This run uses the ASAP7 PDK with modified .lib files. The gates' delay, capacitance and power values were changed, so the results differ from those of the original ASAP7. The other PDK files (.lef, .gds, wire RC) are unchanged.

--- src/rtl/xrv_id.sv ---
// xrv_id: instruction decode stage of the xriscv core.
// Accepts one expanded 32-bit instruction per fetch handshake, registers its
// decoded fields and issues it to execute with a single-cycle ex_valid strobe.
// Loads/stores hold the stage until ls_done so execute can still read
// dest/funct3 at writeback; an execute redirect squashes the issuing slot.
module xrv_id #(
    parameter logic [31:0] RESET_PC = 32'h0
) (
    input  logic        clk,
    input  logic        rst,
    input  logic        if_valid,
    output logic        if_ready,
    input  logic [31:0] if_instr,
    input  logic [31:0] if_pc,
    input  logic        if_compressed,
    input  logic        ex_jmp,
    input  logic        ls_done,
    output logic        ex_valid,
    output logic [31:0] ex_pc,
    output logic        op_lui,
    output logic        op_auipc,
    output logic        op_jal,
    output logic        op_jalr,
    output logic        op_branch,
    output logic        op_load,
    output logic        op_store,
    output logic        op_imm,
    output logic        op_reg,
    output logic        op_is_compressed,
    output logic [31:0] imm_signed,
    output logic [31:0] imm_unsigned,
    output logic [4:0]  src1,
    output logic [4:0]  src2,
    output logic [4:0]  dest,
    output logic        funct3_is_0,
    output logic        funct3_is_1,
    output logic        funct3_is_2,
    output logic        funct3_is_3,
    output logic        funct3_is_4,
    output logic        funct3_is_5,
    output logic        funct3_is_6,
    output logic        funct3_is_7,
    output logic        funct7_bit5,
    output logic        id_illegal
);

    typedef enum logic [1:0] {
        ST_EMPTY   = 2'd0,
        ST_ISSUE   = 2'd1,
        ST_LS_WAIT = 2'd2
    } state_t;

    // Bit positions inside the one-hot opcode vector.
    localparam int OP_LUI    = 0;
    localparam int OP_AUIPC  = 1;
    localparam int OP_JAL    = 2;
    localparam int OP_JALR   = 3;
    localparam int OP_BRANCH = 4;
    localparam int OP_LOAD   = 5;
    localparam int OP_STORE  = 6;
    localparam int OP_IMM    = 7;
    localparam int OP_REG    = 8;

    state_t      state_reg, state_next;
    logic [8:0]  op_reg_vec, op_next;
    logic        illegal_reg, illegal_next;
    logic [31:0] imm_s_reg, imm_s_next;
    logic [31:0] imm_u_reg, imm_u_next;
    logic [31:0] pc_reg;
    logic [4:0]  src1_reg, src2_reg, dest_reg;
    logic [7:0]  f3_reg, f3_next;
    logic        f7_reg, comp_reg;
    logic        accept;
    logic        ls_issue;

    // The issuing instruction is a memory op that must wait for ls_done.
    assign ls_issue = op_reg_vec[OP_LOAD] | op_reg_vec[OP_STORE];
    assign if_ready = ~rst & ~ex_jmp &
                      ((state_reg == ST_EMPTY) | ((state_reg == ST_ISSUE) & ~ls_issue));
    assign accept   = if_valid & if_ready;

    // Opcode classification and format-dependent signed immediate.
    always_comb begin
        op_next      = '0;
        illegal_next = 1'b0;
        imm_s_next   = '0;
        if (if_instr[1:0] != 2'b11) begin
            illegal_next = 1'b1;
        end else begin
            case (if_instr[6:2])
                5'b01101: begin
                    op_next[OP_LUI] = 1'b1;
                    imm_s_next      = {if_instr[31:12], 12'h000};
                end
                5'b00101: begin
                    op_next[OP_AUIPC] = 1'b1;
                    imm_s_next        = {if_instr[31:12], 12'h000};
                end
                5'b11011: begin
                    op_next[OP_JAL] = 1'b1;
                    imm_s_next      = {{12{if_instr[31]}}, if_instr[19:12], if_instr[20],
                                       if_instr[30:21], 1'b0};
                end
                5'b11001: begin
                    op_next[OP_JALR] = 1'b1;
                    imm_s_next       = {{20{if_instr[31]}}, if_instr[31:20]};
                end
                5'b11000: begin
                    op_next[OP_BRANCH] = 1'b1;
                    imm_s_next         = {{20{if_instr[31]}}, if_instr[7], if_instr[30:25],
                                          if_instr[11:8], 1'b0};
                end
                5'b00000: begin
                    op_next[OP_LOAD] = 1'b1;
                    imm_s_next       = {{20{if_instr[31]}}, if_instr[31:20]};
                end
                5'b01000: begin
                    op_next[OP_STORE] = 1'b1;
                    imm_s_next        = {{20{if_instr[31]}}, if_instr[31:25], if_instr[11:7]};
                end
                5'b00100: begin
                    op_next[OP_IMM] = 1'b1;
                    imm_s_next      = {{20{if_instr[31]}}, if_instr[31:20]};
                end
                5'b01100: begin
                    op_next[OP_REG] = 1'b1;
                end
                5'b00011, 5'b11100: begin
                    // FENCE / SYSTEM pass through as a nop: no flags, not illegal.
                    op_next = '0;
                end
                default: begin
                    illegal_next = 1'b1;
                end
            endcase
        end
    end

    // SLTIU compares against the sign-extended immediate treated as unsigned.
    assign imm_u_next = {{20{if_instr[31]}}, if_instr[31:20]};

    generate
        for (genvar gi = 0; gi < 8; gi++) begin : g_f3
            assign f3_next[gi] = (if_instr[14:12] == 3'(gi));
        end
    endgenerate

    // Issue/stall sequencing.
    always_comb begin
        state_next = state_reg;
        case (state_reg)
            ST_EMPTY: begin
                if (accept) state_next = ST_ISSUE;
            end
            ST_ISSUE: begin
                if (accept)                   state_next = ST_ISSUE;
                else if (ls_issue & ~ex_jmp)  state_next = ST_LS_WAIT;
                else                          state_next = ST_EMPTY;
            end
            ST_LS_WAIT: begin
                if (ls_done) state_next = ST_EMPTY;
            end
            default: state_next = ST_EMPTY;
        endcase
    end

    // State register.
    always_ff @(posedge clk) begin
        if (rst) state_reg <= ST_EMPTY;
        else     state_reg <= state_next;
    end

    // Decoded fields load only on an accepted transfer and hold otherwise.
    always_ff @(posedge clk) begin
        if (rst) begin
            op_reg_vec  <= '0;
            illegal_reg <= 1'b0;
            imm_s_reg   <= '0;
            imm_u_reg   <= '0;
            pc_reg      <= RESET_PC;
            src1_reg    <= '0;
            src2_reg    <= '0;
            dest_reg    <= '0;
            f3_reg      <= '0;
            f7_reg      <= 1'b0;
            comp_reg    <= 1'b0;
        end else if (accept) begin
            op_reg_vec  <= op_next;
            illegal_reg <= illegal_next;
            imm_s_reg   <= imm_s_next;
            imm_u_reg   <= imm_u_next;
            pc_reg      <= if_pc;
            src1_reg    <= if_instr[19:15];
            src2_reg    <= if_instr[24:20];
            dest_reg    <= if_instr[11:7];
            f3_reg      <= f3_next;
            f7_reg      <= if_instr[30];
            comp_reg    <= if_compressed;
        end
    end

    assign ex_valid         = (state_reg == ST_ISSUE);
    assign id_illegal       = ex_valid & illegal_reg;
    assign ex_pc            = pc_reg;
    assign op_lui           = op_reg_vec[OP_LUI];
    assign op_auipc         = op_reg_vec[OP_AUIPC];
    assign op_jal           = op_reg_vec[OP_JAL];
    assign op_jalr          = op_reg_vec[OP_JALR];
    assign op_branch        = op_reg_vec[OP_BRANCH];
    assign op_load          = op_reg_vec[OP_LOAD];
    assign op_store         = op_reg_vec[OP_STORE];
    assign op_imm           = op_reg_vec[OP_IMM];
    assign op_reg           = op_reg_vec[OP_REG];
    assign op_is_compressed = comp_reg;
    assign imm_signed       = imm_s_reg;
    assign imm_unsigned     = imm_u_reg;
    assign src1             = src1_reg;
    assign src2             = src2_reg;
    assign dest             = dest_reg;
    assign funct3_is_0      = f3_reg[0];
    assign funct3_is_1      = f3_reg[1];
    assign funct3_is_2      = f3_reg[2];
    assign funct3_is_3      = f3_reg[3];
    assign funct3_is_4      = f3_reg[4];
    assign funct3_is_5      = f3_reg[5];
    assign funct3_is_6      = f3_reg[6];
    assign funct3_is_7      = f3_reg[7];
    assign funct7_bit5      = f7_reg;

endmodule

--- config.mk ---
export PLATFORM = asap7
export DESIGN_NAME = xrv_id
export DESIGN_NICKNAME = d
export VERILOG_FILES = /design/src/rtl/xrv_id.sv
export SDC_FILE = /design/constraint.sdc
export NUM_CORES = 1
export LEC_CHECK = 0
export ABC_AREA = 1
export BUFFER_PORTS_ARGS = -buffer_cell BUFx2_ASAP7_75t_R
export CORE_MARGIN = 1
export CORE_UTILIZATION = 56
export CORNER = TC
export CTS_CLUSTER_SIZE = 8
export DETAILED_ROUTE_END_ITERATION = 12
export PLACE_DENSITY = 0.87
export SYNTH_ARGS = -nofsm -noshare
export SYNTH_HDL_FRONTEND = slang
export SYNTH_SLANG_ARGS = --single-unit
export TC_NLDM_LIB_FILES = /design/modified/asap7sc7p5t_AO_RVT_TT_nldm_211120.lib /design/modified/asap7sc7p5t_INVBUF_RVT_TT_nldm_220122.lib /design/modified/asap7sc7p5t_OA_RVT_TT_nldm_211120.lib /design/modified/asap7sc7p5t_SIMPLE_RVT_TT_nldm_211120.lib /design/modified/asap7sc7p5t_SEQ_RVT_TT_nldm_220123.lib
export TNS_END_PERCENT = 30
--- constraint.sdc ---
# times in ps, capacitances in fF
create_clock -name clk -period 330 [get_ports clk]
set_clock_uncertainty 10 [all_clocks]
set_input_delay 16.5 -clock clk [delete_from_list [all_inputs] [get_ports clk]]
set_output_delay 16.5 -clock clk [all_outputs]
set_load 0.5 [all_outputs]
--- asap7_excerpts/config.mk ---
# Some lines of asap7/config.mk
# The design's config.mk overrides what is set with ?=.
export DONT_USE_CELLS          = *x1p*_ASAP7* *xp*_ASAP7*
export DONT_USE_CELLS          += SDF* ICG*
export MIN_ROUTING_LAYER       ?= M2
export MIN_CLK_ROUTING_LAYER   ?= M4
export MAX_ROUTING_LAYER       ?= M7
--- asap7_excerpts/tech.lef ---
# Some lines of asap7/lef/asap7_tech_1x_201209.lef
LAYER M2
  TYPE ROUTING ;
  DIRECTION HORIZONTAL ;
  WIDTH 0.018 ;
  PITCH 0.045 0.036 ;
END M2
LAYER M3
  TYPE ROUTING ;
  DIRECTION VERTICAL ;
  PITCH 0.036 ;
  WIDTH 0.018 ;
END M3
LAYER M4
  TYPE ROUTING ;
  DIRECTION HORIZONTAL ;
  PITCH 0.048 ;
  WIDTH 0.024 ;
END M4
LAYER M5
  TYPE ROUTING ;
  DIRECTION VERTICAL ;
  PITCH 0.048 ;
  WIDTH 0.024 ;
END M5
LAYER M6
  TYPE ROUTING ;
  DIRECTION HORIZONTAL ;
  PITCH 0.064 ;
  WIDTH 0.032 ;
END M6
LAYER M7
  TYPE ROUTING ;
  DIRECTION VERTICAL ;
  PITCH 0.064 ;
  WIDTH 0.032 ;
  TYPE ROUTING ;
  DIRECTION VERTICAL ;
END M7
# Some lines of asap7/lef/asap7sc7p5t_28_R_1x_220121a.lef
SITE asap7sc7p5t
  CLASS CORE ;
  SIZE 0.054 BY 0.270 ;
END asap7sc7p5t
--- asap7_excerpts/setRC.tcl ---
# Some lines of asap7/setRC.tcl
# Resistance in kohm and capacitance in fF, per um of wire. Final timing uses extracted values instead.
set_layer_rc -layer M2 -resistance 4.62311E-02 -capacitance 1.84542E-01
set_layer_rc -layer M3 -resistance 3.63251E-02 -capacitance 1.53955E-01
set_layer_rc -layer M4 -resistance 2.03083E-02 -capacitance 1.89434E-01
set_layer_rc -layer M5 -resistance 1.93005E-02 -capacitance 1.71593E-01
set_layer_rc -layer M6 -resistance 1.18619E-02 -capacitance 1.76146E-01
set_layer_rc -layer M7 -resistance 1.25311E-02 -capacitance 1.47030E-01
set_wire_rc -signal -resistance 3.23151E-02 -capacitance 1.73323E-01
set_wire_rc -clock -resistance 5.13971E-02 -capacitance 1.44549E-01
--- asap7_excerpts/modified/cells.lib ---
/* modified .lib: these are not the original PDK's values */
/* An excerpt, not the whole library; the values are the modified ones that the flow read. Cells:
   for some kinds of gate, the type with the most instances after synthesis (run 1). Some cells of
   the worst setup path after layout (run 1) are included. Delay tables are given for some arcs of
   that path, cut to the rows and columns near its slews and loads. Where several tables fit an
   arc's edges, the slowest sets its delay; tables that set no delay on this path are left out.
   Further tables are examples, with their first few index points only. All files have the units and
   conditions of the first. Other cells, attributes and tables are omitted. */
/* /design/modified/asap7sc7p5t_AO_RVT_TT_nldm_211120.lib (modified) */
library (asap7sc7p5t_AO_RVT_TT_nldm_211120) {
  delay_model : table_lookup;
  capacitive_load_unit (1,ff);
  leakage_power_unit : "1pW";
  time_unit : "1ps";
  voltage_unit : "1V";
  nom_voltage : 0.7;
  lu_table_template (delay_template_7x7_x1) {
    variable_1 : input_net_transition;
    variable_2 : total_output_net_capacitance;
  }
  cell (AOI21x1_ASAP7_75t_R) {
    area : 0.11664;
    leakage_power () {
      value : 248.84;
    }
    pin (Y) {
      direction : output;
      function : "(!A1 * !B) + (!A2 * !B)";
      timing () {
        related_pin : "A1";
        timing_sense : negative_unate;
        timing_type : combinational;
        cell_rise (delay_template_7x7_x1) {
          index_1 ("5, 10");
          index_2 ("0.36, 0.72, 1.44");
          values ( \
            "6.41471, 7.61434, 9.91942", \
            "7.39385, 8.58211, 10.901" \
          );
        }
      }
    }
    pin (A1) {
      direction : input;
      capacitance : 1.02352;
    }
    pin (A2) {
      direction : input;
      capacitance : 0.886226;
    }
    pin (B) {
      direction : input;
      capacitance : 1.04362;
    }
  }
}
/* /design/modified/asap7sc7p5t_INVBUF_RVT_TT_nldm_220122.lib (modified) */
library (asap7sc7p5t_INVBUF_RVT_TT_nldm_211120) {
  lu_table_template (delay_template_7x7_x1) {
    variable_1 : input_net_transition;
    variable_2 : total_output_net_capacitance;
  }
  power_lut_template (power_template_7x7_x1) {
    variable_1 : input_transition_time;
    variable_2 : total_output_net_capacitance;
  }
  cell (BUFx2_ASAP7_75t_R) {
    area : 0.0729;
    leakage_power () {
      value : 212.825;
    }
    pin (Y) {
      direction : output;
      function : "A";
    }
    pin (A) {
      direction : input;
      capacitance : 0.657163;
    }
  }
  cell (BUFx6f_ASAP7_75t_R) {
    area : 0.1458;
    pin (Y) {
      direction : output;
      function : "A";
      timing () {
        related_pin : "A";
        timing_sense : positive_unate;
        timing_type : combinational;
        cell_fall (delay_template_7x7_x1) {
          index_1 ("40, 80");
          index_2 ("23.04, 46.08, 92.16");
          values ( \
            "30.5987, 40.3182, 59.62", \
            "37.3238, 47.1078, 66.3397" \
          );
        }
      }
    }
    pin (A) {
      direction : input;
      capacitance : 1.47953;
    }
  }
  cell (INVx1_ASAP7_75t_R) {
    area : 0.04374;
    leakage_power () {
      value : 51.6704;
    }
    pin (Y) {
      direction : output;
      function : "!A";
      internal_power () {
        related_pin : "A";
        rise_power (power_template_7x7_x1) {
          index_1 ("5, 10, 20");
          index_2 ("0.72, 1.44");
          values ( \
            "0.0753771, 0.0773493", \
            "0.0720669, 0.0739276", \
            "0.0709063, 0.0720824" \
          );
        }
      }
    }
    pin (A) {
      direction : input;
      capacitance : 0.619928;
    }
  }
  cell (INVx4_ASAP7_75t_R) {
    area : 0.08748;
    pin (Y) {
      direction : output;
      function : "!A";
      timing () {
        related_pin : "A";
        timing_sense : negative_unate;
        timing_type : combinational;
        cell_rise (delay_template_7x7_x1) {
          index_1 ("20, 40, 80");
          index_2 ("2.88, 5.76");
          values ( \
            "8.46762, 11.3617", \
            "11.3727, 15.3569", \
            "15.301, 20.7615" \
          );
        }
      }
    }
    pin (A) {
      direction : input;
      capacitance : 2.33645;
    }
  }
}
/* /design/modified/asap7sc7p5t_OA_RVT_TT_nldm_211120.lib (modified) */
library (asap7sc7p5t_OA_RVT_TT_nldm_211120) {
  lu_table_template (delay_template_7x7_x1) {
    variable_1 : input_net_transition;
    variable_2 : total_output_net_capacitance;
  }
  power_lut_template (power_template_7x7_x1) {
    variable_1 : input_transition_time;
    variable_2 : total_output_net_capacitance;
  }
  cell (OAI22x1_ASAP7_75t_R) {
    area : 0.1458;
    leakage_power () {
      value : 314.94;
    }
    pin (Y) {
      direction : output;
      function : "(!A1 * !A2) + (!B1 * !B2)";
      timing () {
        related_pin : "B2";
        timing_sense : negative_unate;
        timing_type : combinational;
        when : "(A1 * A2 * !B1)";
        cell_rise (delay_template_7x7_x1) {
          index_1 ("80, 160, 320");
          index_2 ("0.72, 1.44");
          values ( \
            "17.1425, 20.0149", \
            "22.7076, 26.6655", \
            "30.8547, 35.8558" \
          );
        }
      }
      internal_power () {
        related_pin : "B2";
        when : "(!A1 * A2 * !B1)";
        rise_power (power_template_7x7_x1) {
          index_1 ("5, 10, 20");
          index_2 ("0.72, 1.44, 2.88");
          values ( \
            "0.306304, 0.306973, 0.308215", \
            "0.301455, 0.301572, 0.304914", \
            "0.29737, 0.298985, 0.301064" \
          );
        }
      }
    }
    pin (A1) {
      direction : input;
      capacitance : 1.07027;
    }
    pin (A2) {
      direction : input;
      capacitance : 1.2082;
    }
    pin (B1) {
      direction : input;
      capacitance : 0.978748;
    }
    pin (B2) {
      direction : input;
      capacitance : 1.12179;
    }
  }
}
/* /design/modified/asap7sc7p5t_SIMPLE_RVT_TT_nldm_211120.lib (modified) */
library (asap7sc7p5t_SIMPLE_RVT_TT_nldm_211120) {
  lu_table_template (delay_template_7x7_x1) {
    variable_1 : input_net_transition;
    variable_2 : total_output_net_capacitance;
  }
  cell (AND2x2_ASAP7_75t_R) {
    area : 0.08748;
    leakage_power () {
      value : 266.619;
    }
    pin (Y) {
      direction : output;
      function : "(A * B)";
      timing () {
        related_pin : "A";
        timing_sense : positive_unate;
        timing_type : combinational;
        cell_rise (delay_template_7x7_x1) {
          index_1 ("5, 10");
          index_2 ("1.44, 2.88, 5.76");
          values ( \
            "13.1465, 15.5707, 19.7825", \
            "13.9659, 16.3828, 20.6109" \
          );
        }
      }
    }
    pin (A) {
      direction : input;
      capacitance : 0.555825;
    }
    pin (B) {
      direction : input;
      capacitance : 0.60527;
    }
  }
  cell (NAND2x1_ASAP7_75t_R) {
    area : 0.08748;
    leakage_power () {
      value : 86.6737;
    }
    pin (Y) {
      direction : output;
      function : "(!A) + (!B)";
    }
    pin (A) {
      direction : input;
      capacitance : 0.910968;
    }
    pin (B) {
      direction : input;
      capacitance : 0.911105;
    }
  }
  cell (NAND2x2_ASAP7_75t_R) {
    area : 0.1458;
    pin (Y) {
      direction : output;
      function : "(!A) + (!B)";
      timing () {
        related_pin : "B";
        timing_sense : negative_unate;
        timing_type : combinational;
        cell_fall (delay_template_7x7_x1) {
          index_1 ("10, 20, 40");
          index_2 ("23.04, 46.08");
          values ( \
            "20.1392, 36.9659", \
            "21.7805, 38.6272", \
            "25.2251, 41.972" \
          );
        }
      }
    }
    pin (A) {
      direction : input;
      capacitance : 1.76829;
    }
    pin (B) {
      direction : input;
      capacitance : 1.87636;
    }
  }
  cell (NOR2x2_ASAP7_75t_R) {
    area : 0.1458;
    leakage_power () {
      value : 305.274;
    }
    pin (Y) {
      direction : output;
      function : "(!A * !B)";
      timing () {
        related_pin : "A";
        timing_sense : negative_unate;
        timing_type : combinational;
        cell_rise (delay_template_7x7_x1) {
          index_1 ("5, 10, 20");
          index_2 ("1.44, 2.88, 5.76");
          values ( \
            "8.67075, 11.3301, 16.5622", \
            "10.0573, 12.7339, 17.9922", \
            "12.2446, 15.2341, 20.5321" \
          );
        }
      }
    }
    pin (A) {
      direction : input;
      capacitance : 2.25902;
    }
    pin (B) {
      direction : input;
      capacitance : 2.39947;
    }
  }
  cell (OR3x1_ASAP7_75t_R) {
    area : 0.08748;
    leakage_power () {
      value : 165.961;
    }
    pin (Y) {
      direction : output;
      function : "(A) + (B) + (C)";
      timing () {
        related_pin : "A";
        timing_sense : positive_unate;
        timing_type : combinational;
        cell_rise (delay_template_7x7_x1) {
          index_1 ("5, 10, 20");
          index_2 ("0.72, 1.44");
          values ( \
            "9.71243, 11.9464", \
            "10.9357, 13.1655", \
            "13.0344, 15.2696" \
          );
        }
      }
    }
    pin (A) {
      direction : input;
      capacitance : 0.550103;
    }
    pin (B) {
      direction : input;
      capacitance : 0.514348;
    }
    pin (C) {
      direction : input;
      capacitance : 0.514614;
    }
  }
}
/* /design/modified/asap7sc7p5t_SEQ_RVT_TT_nldm_220123.lib (modified) */
library (asap7sc7p5t_SEQ_RVT_TT_nldm_220123) {
  lu_table_template (delay_template_7x7) {
    variable_1 : input_net_transition;
    variable_2 : total_output_net_capacitance;
  }
  power_lut_template (passive_power_template_7x1) {
    variable_1 : input_transition_time;
  }
  cell (DFFHQNx1_ASAP7_75t_R) {
    area : 0.2916;
    leakage_power () {
      value : 333.119;
    }
    pin (QN) {
      direction : output;
      function : "IQN";
      timing () {
        related_pin : "CLK";
        timing_sense : non_unate;
        timing_type : rising_edge;
        cell_fall (delay_template_7x7) {
          index_1 ("10, 20, 40, 80");
          index_2 ("2.88, 5.76");
          values ( \
            "35.1962, 42.4037", \
            "37.0935, 44.3028", \
            "40.3576, 47.5681", \
            "44.8475, 52.0624" \
          );
        }
      }
    }
    pin (CLK) {
      direction : input;
      capacitance : 0.427262;
      internal_power () {
        when : "(!D * !QN)";
        fall_power (passive_power_template_7x1) {
          index_1 ("5, 10");
          values ( \
            "0.384471, 0.382171" \
          );
        }
      }
    }
    pin (D) {
      direction : input;
      capacitance : 0.50294;
    }
    ff (IQN,IQNN) {
      clocked_on : "CLK";
      next_state : "!D";
    }
  }
}
The following results are with the modified .lib, not the original.
== Use of the excerpt's cells after synthesis (run 1) ==
{| class="wikitable"
|+ Cells by type
! cell !! number !! area (µm²)
|-
| INVx1 || 181 || 7.917
|-
| DFFHQNx1 || 107 || 31.201
|-
| NAND2x1 || 90 || 7.873
|-
| OAI22x1 || 55 || 8.019
|-
| NAND2x2 || 30 || 4.374
|-
| BUFx2 || 27 || 1.968
|-
| OR3x1 || 23 || 2.012
|-
| BUFx6f || 4 || 0.583
|-
| INVx4 || 3 || 0.262
|-
| AOI21x1 || 2 || 0.233
|-
| NOR2x2 || 1 || 0.146
|-
| AND2x2 || 1 || 0.087
|-
| other types (12) || 99 || 13.355
|-
| all cells || 623 || 78.032
|}

== Slew, load and delay along the final worst setup path (run 1) ==
Loads are pin plus wire capacitance. Wire resistance can move a delay away from a plain table lookup.

* Path type: register -> register
* Launch clock arrival: 51.7 ps

{| class="wikitable"
|+ Arc by arc
! cell !! arc !! edge in and out !! input wire delay (ps) !! input transition (ps) !! fanout !! load capacitance (fF) !! cell delay (ps) !! arrival at the output (ps)
|-
| DFFHQNx1 || CLK -> QN || rise -> fall || 0.0 || 23.9 || 2 || 3.79 || 39.9 || 91.5
|-
| INVx4 || A -> Y || fall -> rise || 0.3 || 24.6 || 2 || 2.28 || 8.4 || 100.2
|-
| OAI21x1 || A1 -> Y || rise -> fall || 0.3 || 9.1 || 3 || 5.59 || 13.2 || 113.7
|-
| NAND3x2 || C -> Y || fall -> rise || 0.4 || 24.3 || 2 || 3.69 || 13.3 || 127.3
|-
| NAND2x2 || B -> Y || rise -> fall || 0.5 || 15.8 || 20 || 23.23 || 16.5 || 144.3
|-
| BUFx6f || A -> Y || fall -> fall || 8.1 || 49.6 || 55 || 68.41 || 33.2 || 185.6
|-
| OAI22x1 || B2 -> Y || fall -> rise || 41.8 || 140.4 || 1 || 0.83 || 21.9 || 249.3
|-
| BUFx2 || A -> Y || rise -> rise || 0.1 || 26.1 || 1 || 0.68 || 16.8 || 266.1
|}

* Arrival time: 266.2 ps
* Required time: 365.9 ps
* Setup slack: 99.7 ps

The following results are with the modified .lib, not the original.
==> reports/qor.csv, run 1 <==
stage,metric,value,unit
synthesis,synthCells,623,
floorplan,start_util,57.1,%
setup_path,arrival,266,ps
clocking,ctsHoldBuffers,177,
timing,whs,2.91,ps
synthesis,synth_area_leader_cell,DFFHQNx1,
synthesis,ys_seq_elements,107,
grt,grt_use_total,12.3,%
timing,final_hold_viol_count,0,
setup_path,slowest_delay,40,ps
drt,vias,6468,
finish,drive_above_1_share,47.8,%
floorplan,die_area,191,um2
placement,globalplace.congestion,0.570,
placement,place_inst,863,
drt,wl_m2,640,um
floorplan,io_pins,203,
synthesis,netlist.area_leader.share,40.0,%
grt,grt_pass1_vias,6390,
setup_path,path_class,flop to flop,
timing,finalMaxSlewViolations,0,
worst_hold_path,min_path_cells,7,
worst_hold_path,hp-class,input port to flop,
clocking,clockBufferDepth,2,
flow_run,drv_cap,0,
grt,grt_pass1_wl,3040,um
timing,finalCritPeriodShare,69.8,%
clocking,cts_buffers,9,
synthesis,synth_nets,693,
drt,drtPass1Iterations,4,
clocking,cts_tree,done,
drt,wirelength,1960,um
finish,fin_nets,1063,
setup_path,path_max_fanout,55,
finish,final_cell_mix,"BUFx2 (407), INVx1 (181), DFFHQNx1 (107)",
clocking,cts_resized,0,
synthesis,yosysWarningCount,1,
setup_path,critical_path_required,366,ps
synthesis,yosys.cell_types.count,24,
grt,globalRoute.totalOverflow,0,
finish,area_growth,35.5,%
clocking,clock_sinks,107,
timing,min_period,230,ps
synthesis,yosys-top-cells-area,"DFFHQNx1 (40%), OAI22x1 (10%), INVx1 (10%)",
floorplan,rows,43,
power,power_density,5460,nW/um2
setup_path,critPathLaunchType,flop,
clocking,h-tree-depth,3,
drt,drc,0,
drt,routed_via_density,5.97,
synthesis,synth_area_per_cell,0.125,um2
timing,maxSlewHeadroom,38.2,%
setup_path,path_cells,INVx4 > OAI21x1 > NAND3x2 > NAND2x2 > BUFx6f > OAI22x1 > BUFx2,
timing,final.setup.tns,0,ps
timing,rsz0062_at_grt,false,
setup_path,crit_slowest_cell,DFFHQNx1,
setup_path,cp-end-kind,flop,
placement,numPortBuffers,202,
floorplan,core_area,137,um2
clocking,root_buffer,BUFx4,
timing,finalSetupViolCount,0,
setup_path,reg2reg_depth,7,
finish,diodes,0,
drt,drtIter0Drc,95,
drt,wl_per_cell,1.81,um
drt,wl_m4,191,um
clocking,insertion_delay,52,ps
finish,instances_no_fill,1083,
synthesis,seq_area_frac_synth,40.0,%
grt,grt_max_degree,65,
run_status,status,"finished, final reports clean",
timing,worstMarginPinSlew,198,ps
timing,max_freq,4340,MHz
clocking,path_clk_slew,24,ps
power,peakVddDrop,3.24,mV
power,leakage,141,nW
floorplan,dieWidth,13.8,um
clocking,cts_setup_buffers,0,
floorplan,die_h,13.8,um
placement,hpwlAfterDp,1250,um
drt,drtAntennaViolNets,0,
synthesis,synth_area,78.0,um2
drt,wl_m3,1020,um
finish,final_common_cell,BUFx2,
## power by group
part           switching (W)  leakage [nW]  internal (W)
clock               0.000125          2.59     0.0000468
sequential         0.0000105          34.3      0.000268
combinational      0.0000768           104     0.0000502
## per-stage QoR
step                utilization, %  power, W  cell area (um2)  worst slack [ps]
detailed placement            65.3  0.000381             89.2               125
global placement              65.3  0.000379             89.2               131
global route                  77.4  0.000595              106              89.4
finish                        77.4  0.000577              106              99.7
floorplan                        -  0.000356             78.0               186
CTS                           75.9  0.000569              104               123
## worst max-delay path: cells and delay by family, from the launching register on
kind	cells	cell delay, ps
AOI/OAI and AO/OA	2	35
DFF	1	40
and+or+nand+nor	2	30
buffers and inverters	3	58
## metal layers
metal	GRT usage (%)	share of wire, %	vias to the layer above
M1	-	-	2562
M2	24.4	33	3325
M3	26.4	52	461
M4	3.85	9.7	116
M5	5.25	5.6	2
M6	0	0	2
M7	0	0	-
## cell usage after synthesis (all sizes together)
master / instances
NAND3: 12
AOI21: 2
OAI21: 52
DFFHQN: 107
INV: 197
AND2: 1
BUF: 50
OA21: 1
OAI22: 55
AO21: 1
OR3: 23
OR2: 1
NOR2: 1
NAND2: 120
## logic make-up (layout without fill, tap and decap cells)
family	count (synthesis)	in the layout	synth area share, %
AOI/OAI and AO/OA	111	111	18.6
buffers and inverters	247	621	19.8
DFF	107	107	40.0
and+or+nand+nor	158	158	21.7
## path summary, 6_finish.rpt
path	startpoint	to	slack, ps
hold reg to reg	imm_unsigned[1]	imm_unsigned[1]	18
hold / removal	if_instr[9]	imm_signed[2]	3
setup reg to reg	op_reg_vec[5]	imm_signed[31]	100
setup / recovery	op_reg_vec[5]	imm_signed[31]	100
## cell type report
cell class	count	area, um2
repair buffers	409	30.0
well taps	86	2.51
flip-flops and latches	107	31.2
clock buffers	11	1.15
multi-input cells	269	31.4
clock inverters	4	0.379
fillers	554	31.0
inverters	197	9.11
(Power assumes the default switching activity.)
==> inputs of run 2 (changes only) <==
Settings changed: CORE_UTILIZATION 56 to 52, PLACE_DENSITY 0.87 to 0.82.
Clock period 330 ps to 235 ps, I/O delays scaled along.
The following results are with the modified .lib, not the original.
==> run 2 against run 1 <==
The flow now finishes with violations (setup timing). Cell count is 3.1% higher. Sequential power is 41% higher. Final area is 2.4% higher. Via count is 1.7% higher. Setup slack worse by 100 ps. Non-clock buffer count is 29 higher. Clock power is 43% higher. Global-route usage is 1.2 points lower. Routed wire length is 1.5% lower. Sequential share of layout area is 0.68 points lower.
==> reports/qor.csv, run 2 (same netlist as run 1, synthesis figures left out) <==
stage,metric,value,unit,change
timing,finalSetupViolCount,2,,+2
grt,grt_use_total,11.1,%,-1.2 points
grt,grt_max_degree,74,,+14%
setup_path,path_buf_inv,4,,+1
setup_path,path_max_fanout,64,,+16%
clocking,root_buffer,BUFx4,,
setup_path,reg2reg_depth,8,,+1
placement,place_inst,868,,+0.58%
setup_path,critPathLaunchType,flop,,
floorplan,core_area,148,um2,+8.5%
timing,rsz0062_at_grt,false,,
worst_hold_path,hp-class,input port to flop,,
power,seq_power_share,47.5,%,-0.7 points
finish,final_common_cell,BUFx2,,
timing,final.setup.tns,-6.33,ps,-6.33 ps
finish,multi_input_area,31.4,um2,unchanged
floorplan,rows,45,,+4.7%
setup_path,path_class,flop to flop,,
floorplan,die_h,14.2,um,+3.2%
grt,globalRoute.totalOverflow,0,,unchanged
placement,placed_cell_area,89.6,um2,+0.36%
clocking,insertion_delay,51,ps,about the same
worst_hold_path,hold_start,if_pc[6],,
finish,final_cell_mix,"BUFx2 (435), INVx1 (181), DFFHQNx1 (107)",,
clocking,cts_tree,done,,
power,comb_power_share,22.5,%,+0.4 points
placement,numPortBuffers,202,,unchanged
power,pwr-share-clk,30.0,%,+0.3 points
worst_hold_path,hold-path-endpoint,ex_pc[6],,
setup_path,arrival,271,ps,+5 ps
drt,wirelength,1930,um,-1.5%
setup_path,crit_slowest_cell,DFFHQNx1,,
timing,finalMaxSlewViolations,0,,unchanged
clocking,h-tree-depth,3,,unchanged
setup_path,crit_family,buffers and inverters,,
placement,place_ws,64.8,ps,-60.4 ps
floorplan,io_pins,203,,unchanged
finish,diodes,0,,unchanged
drt,drc,0,,unchanged
worst_hold_path,min_path_cells,6,,-1
power,p_sw,0.000290,W,+37%
timing,setup_ws,-3.35,ps,-103 ps
timing,maxSlewHeadroom,30.3,%,-8.0 points
drt,drtIter0Drc,73,,-23%
setup_path,critical_path_required,268,ps,-98 ps
clocking,clock_sinks,107,,unchanged
flow_run,drv_cap,0,,unchanged
timing,whs,1.61,ps,-1.29 ps
clocking,path_clk_slew,23,ps,about the same
drt,drtPass1Iterations,3,,-1
grt,grt_pass1_wl,2890,um,-5.0%
finish,fin_nets,1092,,+2.7%
grt,grt_pass1_vias,6376,,-0.22%
drt,drtAntennaViolNets,0,,unchanged
timing,min_period,238,ps,+8.09 ps
finish,area_growth,38.7,%,
setup_path,path_cells,INVx4 > OAI21x1 > NAND3x2 > BUFx10 > OR3x1 > BUFx2 > OAI21x1 > BUFx2,,
timing,max_freq,4200,MHz,-3.4%
timing,finalCritPeriodShare,101,%,+32 points
timing,worstMarginPinSlew,223,ps,+25.6 ps
finish,fillCellCount,623,,+12%
finish,instances_no_fill,1117,,+3.1%
power,leakage,146,nW,+3.7%
floorplan,die_area,203,um2,+6.6%
setup_path,rr_endpoint,f3_reg[7],,
floorplan,dieWidth,14.2,um,+3.2%
setup_path,cp-end-kind,flop,,
clocking,cts_resized,0,,unchanged
drt,routed_via_density,5.89,,-1.4%
finish,register_area,31.2,um2,unchanged
power,p_int,0.000533,W,+46%
run_status,status,"complete, but fails checks",,
power,switching_share,35.2,%,-1.6 points
setup_path,ff2ff_setup_slack,-3,ps,-103 ps
power,power_density,7600,nW/um2,+39%
clocking,cts_buffers,9,,unchanged
run_status,violations,setup timing,,
power,peakVddDrop,3.22,mV,-0.79%
placement,globalplace.congestion,0.569,,-0.12%
setup_path,slowest_delay,40,ps,about the same
timing,final_hold_viol_count,0,,unchanged
clocking,clockBufferDepth,2,,unchanged
placement,hpwlAfterDp,1200,um,-4.0%
finish,drive_above_1_share,49.4,%,+1.5 points
floorplan,start_util,52.6,%,-4.5 points
drt,wl_per_cell,1.73,um,-4.5%
drt,vias,6579,,+1.7%
setup_path,timing.rr.start,op_reg_vec[5],,
finish,final_area,108,um2,+2.4%
-- run 2: area by class of cell --
class | instances | share of cell area [%]
clock buffers | 14 | 1.39
well taps | 90 | 2.43
inverters | 197 | 8.42
repair buffers | 438 | 29.8
clock inverters | 2 | 0.148
multi-input cells | 269 | 29.0
flip-flops and latches | 107 | 28.8
-- run 2: what timing repair did --
item / in CTS / in global routing
hold endpoints to repair: 106 / 47
setup buffers: 0 / 0
hold buffers: 181 / 52
endpoints found under the setup margin: 0 / 0
-- run 2: routing by layer --
metal | up-vias | global-route usage, % | wire length, um
M1 | 2621 | - | -
M2 | 3359 | 21.1 | 617
M3 | 453 | 24.5 | 1000
M4 | 142 | 3.79 | 187
M5 | 2 | 4.64 | 123
M6 | 2 | 0 | 0
M7 | - | 0 | 0
-- run 2: worst min-delay path, stage by stage --
cell	delay, ps
BUFx2	11
BUFx2	13
BUFx2	13
INVx1	5
BUFx2	12
OAI22x1	5
-- run 2: stage by stage --
stage / power [W] / utilization [%]
after floorplan: 0.000499 / -
after global placement: 0.000534 / 60.4
after detailed placement: 0.000536 / 60.4
after CTS: 0.000808 / 70.4
after global routing: 0.000848 / 73.0
final: 0.000822 / 73.0
-- run 2: worst max-delay path by stage --
stage / from / end / slack (ps) / cells after the start
floorplan: op_reg_vec[5] / op_reg_vec[7] / 91 / 7
global placement: state_reg[1] / ex_pc[11] / 68 / 8
detailed placement: state_reg[1] / ex_pc[10] / 65 / 8
CTS: op_reg_vec[5] / f3_reg[1] / 43 / 8
global route: state_reg[1] / f3_reg[7] / 23 / 10
finish: op_reg_vec[5] / f3_reg[7] / -3 / 8
-- run 2: power by group through the flow --
stage	clock (W)	combinational, W	sequential (W)
4_1_cts	0.000247	0.000170	0.000391
6_report	0.000246	0.000185	0.000391
2_1_floorplan	0	0.0000960	0.000403
5_1_grt	0.000262	0.000194	0.000392
3_5_place_dp	0	0.000131	0.000405
3_3_place_gp	0	0.000130	0.000405
